**src/rtl/event_counter_snap.sv**
```systemverilog
// event_counter_snap: weighted event accumulator with coherent LO/HI snapshots; SNAP_REQ -> SNAP_ACK in 2 cycles.
// No request queueing (SNAP_REQ ignored while busy); define EVENT_COUNTER_SNAP_THRESH_EN to build the THRESH compare / THR_IRQ.
module event_counter_snap #(
    parameter int CNT_WIDTH  = 48,
    parameter int DATA_WIDTH = 32,
    parameter int INC_WIDTH  = 4,
    parameter bit SATURATE   = 1'b1
) (
    input  logic                  CLK,
    input  logic                  RST,
    input  logic                  EVENT_VALID,
    input  logic [INC_WIDTH-1:0]  EVENT_INC,
    input  logic                  SNAP_REQ,
    input  logic                  CLEAR_ON_SNAP,
    input  logic [CNT_WIDTH-1:0]  THRESH,
    output logic                  SNAP_BUSY,
    output logic                  SNAP_ACK,
    output logic [DATA_WIDTH-1:0] SNAP_LO,
    output logic [DATA_WIDTH-1:0] SNAP_HI,
    output logic                  OVERFLOW,
    output logic                  THR_IRQ
);

    localparam logic [1:0] ST_IDLE = 2'd0;
    localparam logic [1:0] ST_CAPT = 2'd1;
    localparam logic [1:0] ST_ACK  = 2'd2;

    logic [1:0]            state_q, state_d;
    logic                  clr_q, clr_d;
    logic [CNT_WIDTH-1:0]  acc_q, acc_d;
    logic [CNT_WIDTH:0]    sum;
    logic                  ovf_q, ovf_d;
    logic [DATA_WIDTH-1:0] snap_lo_q, snap_lo_d;
    logic [DATA_WIDTH-1:0] snap_hi_q, snap_hi_d;
    logic                  clr_capt;

    always_comb begin
        sum       = {1'b0, acc_q} + (CNT_WIDTH+1)'(EVENT_INC);
        state_d   = state_q;
        clr_d     = clr_q;
        acc_d     = acc_q;
        ovf_d     = ovf_q;
        snap_lo_d = snap_lo_q;
        snap_hi_d = snap_hi_q;
        clr_capt  = 1'b0;

        // Carry out of the extra sum bit is the overflow condition.
        if (EVENT_VALID) begin
            if (sum[CNT_WIDTH]) begin
                acc_d = SATURATE ? {CNT_WIDTH{1'b1}} : sum[CNT_WIDTH-1:0];
                ovf_d = 1'b1;
            end else begin
                acc_d = sum[CNT_WIDTH-1:0];
            end
        end

        case (state_q)
            ST_IDLE: begin
                if (SNAP_REQ) begin
                    clr_d   = CLEAR_ON_SNAP;
                    state_d = ST_CAPT;
                end
            end
            ST_CAPT: begin
                snap_lo_d = acc_q[DATA_WIDTH-1:0];
                snap_hi_d = DATA_WIDTH'(acc_q >> DATA_WIDTH);
                // Clearing keeps this cycle's event and beats a same-cycle overflow.
                if (clr_q) begin
                    clr_capt = 1'b1;
                    acc_d    = EVENT_VALID ? CNT_WIDTH'(EVENT_INC) : '0;
                    ovf_d    = 1'b0;
                end
                state_d = ST_ACK;
            end
            ST_ACK:  state_d = ST_IDLE;
            default: state_d = ST_IDLE;
        endcase
    end

    always_ff @(posedge CLK) begin
        if (RST) begin
            state_q   <= ST_IDLE;
            clr_q     <= 1'b0;
            acc_q     <= '0;
            ovf_q     <= 1'b0;
            snap_lo_q <= '0;
            snap_hi_q <= '0;
        end else begin
            state_q   <= state_d;
            clr_q     <= clr_d;
            acc_q     <= acc_d;
            ovf_q     <= ovf_d;
            snap_lo_q <= snap_lo_d;
            snap_hi_q <= snap_hi_d;
        end
    end

`ifdef EVENT_COUNTER_SNAP_THRESH_EN
    logic thr_q, thr_d;
    logic hit_now, hit_new;

    // A clearing snapshot only drops the flag when the post-clear count is below THRESH.
    always_comb begin
        hit_now = (acc_q >= THRESH);
        hit_new = (acc_d >= THRESH);
        thr_d   = clr_capt ? (hit_new & (thr_q | hit_now)) : (thr_q | hit_now);
    end

    always_ff @(posedge CLK) begin
        if (RST) begin
            thr_q <= 1'b0;
        end else begin
            thr_q <= thr_d;
        end
    end

    assign THR_IRQ = thr_q;
`else
    logic unused_thresh;
    logic unused_clr_capt;
    assign unused_thresh   = ^THRESH;
    assign unused_clr_capt = clr_capt;
    assign THR_IRQ         = 1'b0;
`endif

    assign SNAP_BUSY = (state_q != ST_IDLE);
    assign SNAP_ACK  = (state_q == ST_ACK);
    assign SNAP_LO   = snap_lo_q;
    assign SNAP_HI   = snap_hi_q;
    assign OVERFLOW  = ovf_q;

endmodule

```
**config.mk**
```make
export PLATFORM = ihp-sg13g2
export DESIGN_NAME = event_counter_snap
export DESIGN_NICKNAME = d
export VERILOG_FILES = /design/src/rtl/event_counter_snap.sv
export SDC_FILE = /design/constraint.sdc
export NUM_CORES = 1
export LEC_CHECK = 0
export ABC_CLOCK_PERIOD_IN_PS = 3500
export BUFFER_PORTS_ARGS = -buffer_cell sg13g2_buf_2
export CAP_MARGIN = 20
export CORE_ASPECT_RATIO = 1.25
export CORE_MARGIN = 30
export CORE_UTILIZATION = 45
export DETAILED_ROUTE_END_ITERATION = 7
export PLACE_DENSITY = 0.69
export SLEW_MARGIN = 20
export SYNTH_ARGS = -nofsm -noshare
export SYNTH_HDL_FRONTEND = slang
export SYNTH_SLANG_ARGS = --single-unit
```
**constraint.sdc**
```tcl
create_clock -name CLK -period 3.5 [get_ports CLK]
set_clock_uncertainty 0.05 [all_clocks]
set_input_delay 0.35 -clock CLK [delete_from_list [all_inputs] [get_ports CLK]]
set_output_delay 0.35 -clock CLK [all_outputs]
set_load 0.005 [all_outputs]
```
==> results of run 1 <==
flip-flops by register name, indices dropped and copies added (netlist names):
register	cells
state_q	2
SNAP_LO	32
acc_q	48
SNAP_HI	16
clr_q	1
OVERFLOW	1
cells by family after synthesis:
logic type,synth area share (%)
xor+xnor,4.516
other cells,0.1557
mux,0.5840
buf+inv,7.534
simple gates,22.56
flops,52.56
compound gates,12.09
routing by layer:
layer | routed length (um) | up-vias
Metal1 | - | 2275
Metal2 | 9843 | 1868
Metal3 | 6913 | 99
Metal4 | 540 | 0
Metal5 | 0 | -
final cells by class:
type / count / area (um^2)
Clock inverter: 12 / 65.32
Sequential cell: 100 / 4899
Timing Repair Buffer: 103 / 854.6
Inverter: 23 / 125.2
Tie cell: 117 / 849.1
Multi-Input combinational cell: 397 / 3705
Fill cell: 1131 / 9099
Clock buffer: 17 / 749.3
worst paths after layout:
| check | slack [ns] | cells after the start | endpoint | startpoint |
|---|---|---|---|---|
| setup reg to reg | 1.30 | 9 | acc_q[11] | acc_q[12] |
| hold reg to reg | 0.25 | 2 | OVERFLOW | OVERFLOW |
| hold / removal | 0.23 | 4 | state_q[0] | SNAP_REQ |
| setup / recovery | 1.30 | 9 | acc_q[11] | acc_q[12] |
cells in the mapped netlist, drive strengths merged:
library cell    n  area, um^2
a221oi          6       87.09
inv            23       125.2
nand4          10       108.9
or2             7       63.50
and3            7       88.91
nand2         123       892.7
a21oi          66       604.2
and2           10       90.72
nand2b          2       18.14
tiehi           1       7.258
or3             5       63.50
o21ai          39       353.8
mux2            3       54.43
nand3b          1       12.70
tielo           1       7.258
nor2b           7       63.50
nor3           26       235.9
dfrbpq        100        4899
or4             1       14.52
a21o            3       38.10
buf            64       577.0
and4            3       43.55
nor2           17       123.4
a22oi           4       43.39
nor4           16       174.2
nand3          12       108.9
xnor2          29       420.9
per-stage QoR:
step / instance area [um^2] / hold slack [ns] / power (mW) / utilization, % / setup slack, ns
2_1_floorplan: 10160 / 0.2219 / 1.641 / - / 1.946
3_3_place_gp: 10430 / 0.2360 / 1.657 / 51.28 / 1.317
3_5_place_dp: 10430 / 0.2391 / 1.659 / 51.28 / 1.272
6_report: 11250 / 0.2335 / 2.683 / 55.28 / 1.298
5_1_grt: 11250 / 0.2226 / 2.763 / 55.28 / 1.102
4_1_cts: 11250 / 0.2011 / 2.704 / 55.28 / 1.241
worst max-delay path, cell delays in order (launching register included):
cell and delay, ns:
dfrbpq_1 0.23, and4_1 0.22, nand4_1 0.26, or4_1 0.31, a21oi_2 0.10, nand3_1 0.32, buf_1 0.22, buf_1 0.16
buf_1 0.15, o21ai_1 0.06
power by group through the flow:
stage	Clock, mW	Combinational, mW	Sequential (mW)
finish	1.03	0.0872	1.56
global route	1.10	0.100	1.56
CTS	1.06	0.0844	1.56
detailed placement	0	0.0839	1.58
global placement	0	0.0816	1.57
floorplan	0	0.0675	1.57
placed cells by master (no fill, tap or decap), types with 6 or more instances in the layout:
| cell | n |
|---|---|
| a21oi_1 | 65 |
| a221oi_1 | 6 |
| and2_1 | 10 |
| and3_1 | 7 |
| buf_1 | 44 |
| buf_16 | 16 |
| buf_2 | 59 |
| dfrbpq_1 | 100 |
| inv_1 | 35 |
| nand2_1 | 123 |
| nand3_1 | 12 |
| nand4_1 | 10 |
| nor2_1 | 17 |
| nor2b_1 | 7 |
| nor3_1 | 26 |
| nor4_1 | 16 |
| o21ai_1 | 39 |
| or2_1 | 7 |
| tiehi | 100 |
| tielo | 17 |
| xnor2_1 | 29 |
==> metrics.yaml, run 1 <==
placed_design:
  gp_congestion: 0.5221
  place_inst: 740
  dp_hpwl_um: 13890
  io_buffers: 59
cts:
  ctsLongestPathBuffers: 2
  h-tree-depth: 4
  path_clk_slew_ns: 0.03
  clock_sinks: 100
  cts_resized: 0
  ctsRootBufferMaster: "buf_8"
  cts_setup_buffers: 0
  clk_latency_ns: 0.31
  ctsHoldBuffers: 0
  cts_tree: "built"
  numCtsBuffers: 17
global_routing:
  antenna_found_initial: 0
  grt_max_degree: 17
  grtUsageTotal_pct: 5.762
  use_metal4_pct: 0.01075
  globalRoutemetal2Util_pct: 16.09
  grt_pass1_vias: 4233
  grt_overflow: 0
  top_usage_layer: "Metal2"
  grt_pass1_wl_um: 27550
  grt.metal3_usage_pct: 7.943
sta:
  rsz0062_at_grt: "no"
  min_period_ns: 2.202
  hold_viol: 0
  fmaxAchievable_mhz: 454.2
  relSlewSlack_pct: 83.74
  finalSetupTns_ns: 0
  fin_crit_sh_pct: 62.90
  worstMarginPinSlew_ns: 0.4077
  finalSetupViolations: 0
  fanout_violations: 1
  drv_slew: 0
critical_path:
  end_kind: "register"
  critPathKind: "register to register"
  worst_ep_required_time_ns: 3.61
  cp.arrival_ns: 2.31
  cp_max_fo: 8
  critPathLaunchType: "register"
synth:
  syn_area_mm2: 0.009321
  synth_cell_type_count: 31
  ys_warn_count: 1
  avgSynthCellArea_um2: 15.91
  netlist_instances: 586
  synth-seq-area-share_pct: 52.56
  ys_ff_latch: 100
final_layout:
  syn_to_final_growth_pct: 20.67
  drive_above_1_share_pct: 10.01
  final_cells: 769
  diodes: 0
  nets: 816
floorplan:
  die_y_um: 220.9
  well_tap_count: 0
  ios: 125
  num_rows: 42
  core-area_mm2: 0.02035
  die_area_mm2: 0.04169
  die_width_um: 188.7
  start_util_pct: 45.81
route:
  via_per_inst: 5.516
  routed_wl_um: 17300
  vias: 4242
  drc: 0
  drt_first_pass_iters: 5
  routedWlPerCell_um: 22.49
  drt_iter0_drc: 225
  detail-route-antenna-nets: 0
pwr:
  pwr-share-seq_pct: 58.2
  switching_share_pct: 15.21
  netSwitchingPower_mw: 0.4079
  leakagePower_nw: 622.8
  combPwrFrac_pct: 3.2
  p_clk_share_pct: 38.6
  p_per_area_mw_per_mm2: 238.5
  peakVddDrop_uv: 3157
  internal-power_mw: 2.274
run_status:
  outcome: "finished, violations left"
  violations: "fanout limit"
job:
  maxCapViolCount: 0
hold_path:
  min_path_type: "input pin to register"
No activity file was read; power rests on OpenSTA's default activity.
==> inputs of run 2 (changes only) <==
- ABC_CLOCK_PERIOD_IN_PS: 3500 -> 1800
- PLACE_DENSITY: 0.69 -> 0.72
- clock period: 3.5 -> 1.8 ns (I/O delays scaled with it)
==> run 2 against run 1 <==
Net effect:
- the flow still finishes with violations (fanout limit)
- power up 95%
- setup slack worse by 1.1 ns
- first-iteration DRC count up 50%
- design area up 1.8%
- via count up 3.9%
- flip-flop and latch count unchanged
- critical endpoint is now acc_q[22]
- largest power group unchanged
==> metrics.yaml, run 2 (synthesis gave the netlist of run 1 again) <==
hold_path:
  min_path_type: "input pin to register"
placed_design:
  place_ws_ns: 0.1186  # -1.154 ns
  io_buffers: 59  # unchanged
  gp_congestion: 0.5246  # +0.48%
  dp_hpwl_um: 14430  # +3.9%
route:
  drt_first_pass_iters: 5  # unchanged
  drt_iter0_drc: 338  # +50%
  detail-route-antenna-nets: 0  # unchanged
  via_per_inst: 5.587  # +1.3%
  drc: 0  # unchanged
  routedWlPerCell_um: 23.09  # +2.7%
  vias: 4408  # +3.9%
  routed_wl_um: 18220  # +5.3%
cts:
  numCtsBuffers: 17  # unchanged
  ctsLongestPathBuffers: 2  # unchanged
  clk_latency_ns: 0.30  # about the same
  cts_tree: "built"
  path_clk_slew_ns: 0.03  # about the same
  h-tree-depth: 4  # unchanged
  clock_sinks: 100  # unchanged
  cts_resized: 0  # unchanged
  ctsRootBufferMaster: "buf_8"
global_routing:
  grt_overflow: 0  # unchanged
  grt_max_degree: 17  # unchanged
  antenna_found_initial: 0  # unchanged
  grtUsageTotal_pct: 5.984  # +0.22 points
  grt_pass1_wl_um: 28890  # +4.9%
  grt_pass1_vias: 4366  # +3.1%
pwr:
  combPwrFrac_pct: 3.5  # +0.3 points
  leakagePower_nw: 604.6  # -2.9%
  netSwitchingPower_mw: 0.8025  # +97%
  p_per_area_mw_per_mm2: 457.2  # +92%
  switching_share_pct: 15.34  # +0.13 points
  p_clk_share_pct: 38.5  # about the same
  pwr-share-seq_pct: 58.0  # -0.2 points
  internal-power_mw: 4.429  # +95%
  peakVddDrop_uv: 6107  # +93%
floorplan:
  core-area_mm2: 0.02035  # unchanged
  die_area_mm2: 0.04169  # unchanged
  num_rows: 42  # unchanged
  die_width_um: 188.7  # unchanged
  ios: 125  # unchanged
  die_y_um: 220.9  # unchanged
  start_util_pct: 45.81  # unchanged
  well_tap_count: 0  # unchanged
final_layout:
  largest_reg_flops: 48  # unchanged
  diodes: 0  # unchanged
  nets: 836  # +2.5%
  syn_to_final_growth_pct: 22.80
  layout_common_cells: "nand2_1, dfrbpq_1, tiehi, a21oi_1, buf_2"
  top_register: "acc_q"
  drive_above_1_share_pct: 10.39  # +0.38 points
  finish.utilization_pct: 56.25  # +0.97 points
  layout_commonest_cell: "nand2_1"
sta:
  fin_ws_ns: 0.1646  # -1.134 ns
  finalSetupViolations: 0  # unchanged
  finalHoldWorstSlack_ns: 0.05677  # -0.1767 ns
  hold_viol: 0  # unchanged
  fanout_violations: 1  # unchanged
  finalSetupTns_ns: 0  # unchanged
  worstMarginPinSlew_ns: 0.2850  # -0.1227 ns
  drv_slew: 0  # unchanged
  fin_crit_sh_pct: 90.85  # +28 points
  relSlewSlack_pct: 88.63  # +4.9 points
  rsz0062_at_grt: "no"
  fmaxAchievable_mhz: 611.5  # +35%
  min_period_ns: 1.635  # -0.5662 ns
run_status:
  outcome: "finished, violations left"
  violations: "fanout limit"
critical_path:
  critPathKind: "register to register"
  cp.arrival_ns: 1.75  # -0.56 ns
  worst_ep_required_time_ns: 1.91  # -1.70 ns
  cp_max_fo: 8  # unchanged
  critPathLaunchType: "register"
  end_kind: "register"
job:
  maxCapViolCount: 0  # unchanged
-- run 2: timing repair --
action	4_1_cts	5_1_grt
setup endpoints to repair	0	16
hold buffers	1	0
endpoints found under the hold margin	4	0
setup buffers	0	4
-- run 2: metrics by stage --
stage	total power [mW]	cells	cell area (um^2)
after floorplan	3.190	701	10160
after global placement	3.229	755	10580
after detailed placement	3.235	755	10580
after CTS	5.260	785	11410
after global routing	5.375	789	11450
final	5.232	789	11450
-- run 2: final cells by class --
cell class	instances	area (um^2)
clock buffers	17	749.3
fillers	1153	8901
clock inverters	12	65.32
tie cells	117	849.1
multi-input cells	397	3705
repair buffers	123	1052
inverters	23	125.2
flip-flops and latches	100	4899
-- run 2: power by group through the flow --
stage	registers, mW	logic [mW]	clock network (mW)
floorplan	3.06	0.131	0
global placement	3.06	0.167	0
detailed placement	3.06	0.172	0
CTS	3.03	0.175	2.05
global route	3.03	0.206	2.13
finish	3.03	0.181	2.02
-- run 2: worst paths after layout --
kind	from	to	slack (ns)	depth (start not counted)
hold / removal	EVENT_INC[1]	acc_q[1]	0.06	3
hold reg to reg	SNAP_HI[6]	SNAP_HI[6]	0.25	2
setup reg to reg	acc_q[12]	acc_q[22]	0.16	8
setup / recovery	acc_q[12]	acc_q[22]	0.16	8
-- run 2: critical path: stages, from the launching register on --
cell and delay (ns):
dfrbpq_1 0.23, and4_1 0.23, nand4_1 0.15, or4_1 0.28, a21oi_2 0.11, nand3_1 0.10
buf_4 0.12, buf_1 0.16, o21ai_1 0.08
-- run 2: metal layers --
| layer | GRT usage (%) | vias up | wire (um) |
|---|---|---|---|
| Metal1 | - | 2328 | - |
| Metal2 | 16.68 | 1934 | 10600 |
| Metal3 | 8.124 | 144 | 6959 |
| Metal4 | 0.2043 | 2 | 651 |
| Metal5 | 0 | - | 8 |
==> inputs of run 3 (changes only) <==
- GPL_TIMING_DRIVEN: unset -> 0
==> run 3 against run 2 <==
Net effect:
- the flow still finishes with violations (fanout limit)
- maximum frequency decreased by 4.7%
- count of clock-buffer cells in the layout unchanged
- highest routed layer is now Metal4
- design area increased by 3.8%
- via count increased by 2.6%
==> metrics.yaml, run 3 (synthesis gave the netlist of run 1 again) <==
final_layout:
  diodes: 0  # unchanged
  top_register: "acc_q"
  finish.utilization_pct: 58.41  # +2.2 points
  nFillCells: 1122  # -2.7%
  final_cells: 824  # +4.4%
  seq_area_mm2: 0.004904  # +0.11%
  layout_commonest_cell: "nand2_1"
  largest_reg_flops: 48  # unchanged
  drive_above_1_share_pct: 13.11  # +2.7 points
  multi_input_area_mm2: 0.003774  # +1.9%
  syn_to_final_growth_pct: 27.51
  nets: 871  # +4.2%
  layout_common_cells: "nand2_1, tiehi, dfrbpq_1, buf_1, buf_2"
  stdcell_area_mm2: 0.01188  # +3.8%
pwr:
  leakagePower_nw: 582.6  # -3.6%
  p_clk_share_pct: 38.5  # about the same
  internal-power_mw: 4.438  # +0.20%
  peakVddDrop_uv: 15570  # +150%
  combPwrFrac_pct: 3.9  # +0.4 points
  pwr-share-seq_pct: 57.6  # -0.4 points
  switching_share_pct: 15.67  # +0.33 points
  p_per_area_mw_per_mm2: 442.9  # -3.1%
  netSwitchingPower_mw: 0.8247  # +2.8%
global_routing:
  grtUsageTotal_pct: 6.426  # +0.44 points
  grt_pass1_wl_um: 30270  # +4.8%
  grt_pass1_vias: 4396  # +0.69%
  grt_overflow: 0  # unchanged
  antenna_found_initial: 0  # unchanged
  grt_max_degree: 17  # unchanged
placed_design:
  dp_hpwl_um: 15810  # +9.6%
  place_area_mm2: 0.01087  # +2.7%
  gp_congestion: 0.5225  # -0.40%
  place_inst: 786  # +4.1%
  io_buffers: 54  # -8.5%
sta:
  hold_viol: 0  # unchanged
  worstMarginPinSlew_ns: 0.2392  # -0.04582 ns
  relSlewSlack_pct: 90.46  # +1.8 points
  fin_crit_sh_pct: 95.35  # +4.5 points
  rsz0062_at_grt: "yes"
  finalSetupViolations: 0  # unchanged
  fmaxAchievable_mhz: 582.6  # -4.7%
  min_period_ns: 1.716  # +0.08100 ns
  drv_slew: 0  # unchanged
  fanout_violations: 1  # unchanged
hold_path:
  min_from: "CLEAR_ON_SNAP"
  min_path_type: "input pin to register"
cts:
  cts_tree: "built"
  clock_sinks: 100  # unchanged
  ctsRootBufferMaster: "buf_8"
  ctsLongestPathBuffers: 2  # unchanged
  clk_latency_ns: 0.30  # about the same
  path_clk_slew_ns: 0.03  # about the same
  numCtsBuffers: 17  # unchanged
  h-tree-depth: 4  # unchanged
  ctsHoldBuffers: 0  # -1
run_status:
  violations: "fanout limit"
  outcome: "finished, violations left"
critical_path:
  critPathKind: "register to register"
  startpoint: "acc_q[12]"
  worst_ep_required_time_ns: 1.91  # about the same
  critPathLaunchType: "register"
  cp_max_fo: 8  # unchanged
  worstReg2RegStart: "acc_q[12]"
  end_kind: "register"
  cp.arrival_ns: 1.83  # +0.08 ns
floorplan:
  die_area_mm2: 0.04169  # unchanged
  well_tap_count: 0  # unchanged
  ios: 125  # unchanged
  core-area_mm2: 0.02035  # unchanged
  start_util_pct: 45.81  # unchanged
  die_width_um: 188.7  # unchanged
  die_y_um: 220.9  # unchanged
  num_rows: 42  # unchanged
route:
  detail-route-antenna-nets: 0  # unchanged
  vias: 4522  # +2.6%
  via_per_inst: 5.488  # -1.8%
  routedWlPerCell_um: 24.13  # +4.5%
  routed_wl_um: 19890  # +9.1%
  drc: 0  # unchanged
  drt_first_pass_iters: 4  # -1
  drt_iter0_drc: 271  # -20%
job:
  maxCapViolCount: 0  # unchanged
## run 3: changes by cell type in the layout (fill, tap and decap cells not counted), moves of 3 or more
cell      previous run  this run
dfrbpq_2             0         3
buf_4                1         5
buf_8                3         8
buf_2               61        66
dfrbpq_1           100        97
buf_1               58        80
nor4_1              16        12
nor4_2               0         4
## run 3: cell type report
class | count | share of cell area [%]
plain buffers | 63 | 4.809
inverters | 23 | 1.053
clock inverters | 12 | 0.5496
multi-input cells | 397 | 31.76
tie cells | 117 | 7.145
clock buffers | 17 | 6.305
flip-flops and latches | 100 | 41.27
repair buffers | 95 | 7.115
## run 3: metrics by stage
step | total power, mW | worst slack (ns) | hold slack [ns] | setup TNS (ns)
3_3_place_gp | 3.231 | 0.02071 | 0.2315 | 0
4_1_cts | 5.282 | 0.002734 | 0.07550 | 0
5_1_grt | 5.402 | -0.03890 | 0.07821 | -0.1943
2_1_floorplan | 3.190 | 0.3056 | 0.2219 | 0
3_5_place_dp | 3.254 | -0.1763 | 0.2409 | -4.513
6_report | 5.263 | 0.08363 | 0.09260 | 0
## run 3: repair_timing
action	CTS	global route
resized for setup	7	17
hold endpoints to repair	0	0
pin swaps	2	7
setup buffers	4	6
setup endpoints to repair	36	37
## run 3: worst paths after layout
path	cells past startpoint	end	slack, ns
setup reg to reg	8	acc_q[30]	0.08
hold / removal	3	clr_q	0.09
setup / recovery	8	acc_q[30]	0.08
hold reg to reg	2	SNAP_HI[11]	0.25
## run 3: worst max-delay path, cell delays in order, from the launching register on
cell	delay, ns
dfrbpq_1	0.23
and4_1	0.21
nand4_1	0.16
buf_1	0.15
or3_1	0.16
buf_1	0.15
nor4_1	0.21
xnor2_1	0.14
o21ai_1	0.12
## run 3: power groups by stage
stage                     Sequential, mW  Clock, mW  Combinational [mW]
after global routing                3.03       2.14               0.233
final                               3.03       2.02               0.206
after global placement              3.06          0               0.170
after CTS                           3.03       2.05               0.197
after detailed placement            3.06          0               0.193
after floorplan                     3.06          0               0.131
## run 3: per-layer routing
layer	wire length, um	share of wire [%]	GRT usage [%]
Metal2	11610	58	18.34
Metal3	7397	37	8.502
Metal4	875	4.4	0.08600
Metal5	0	0	0
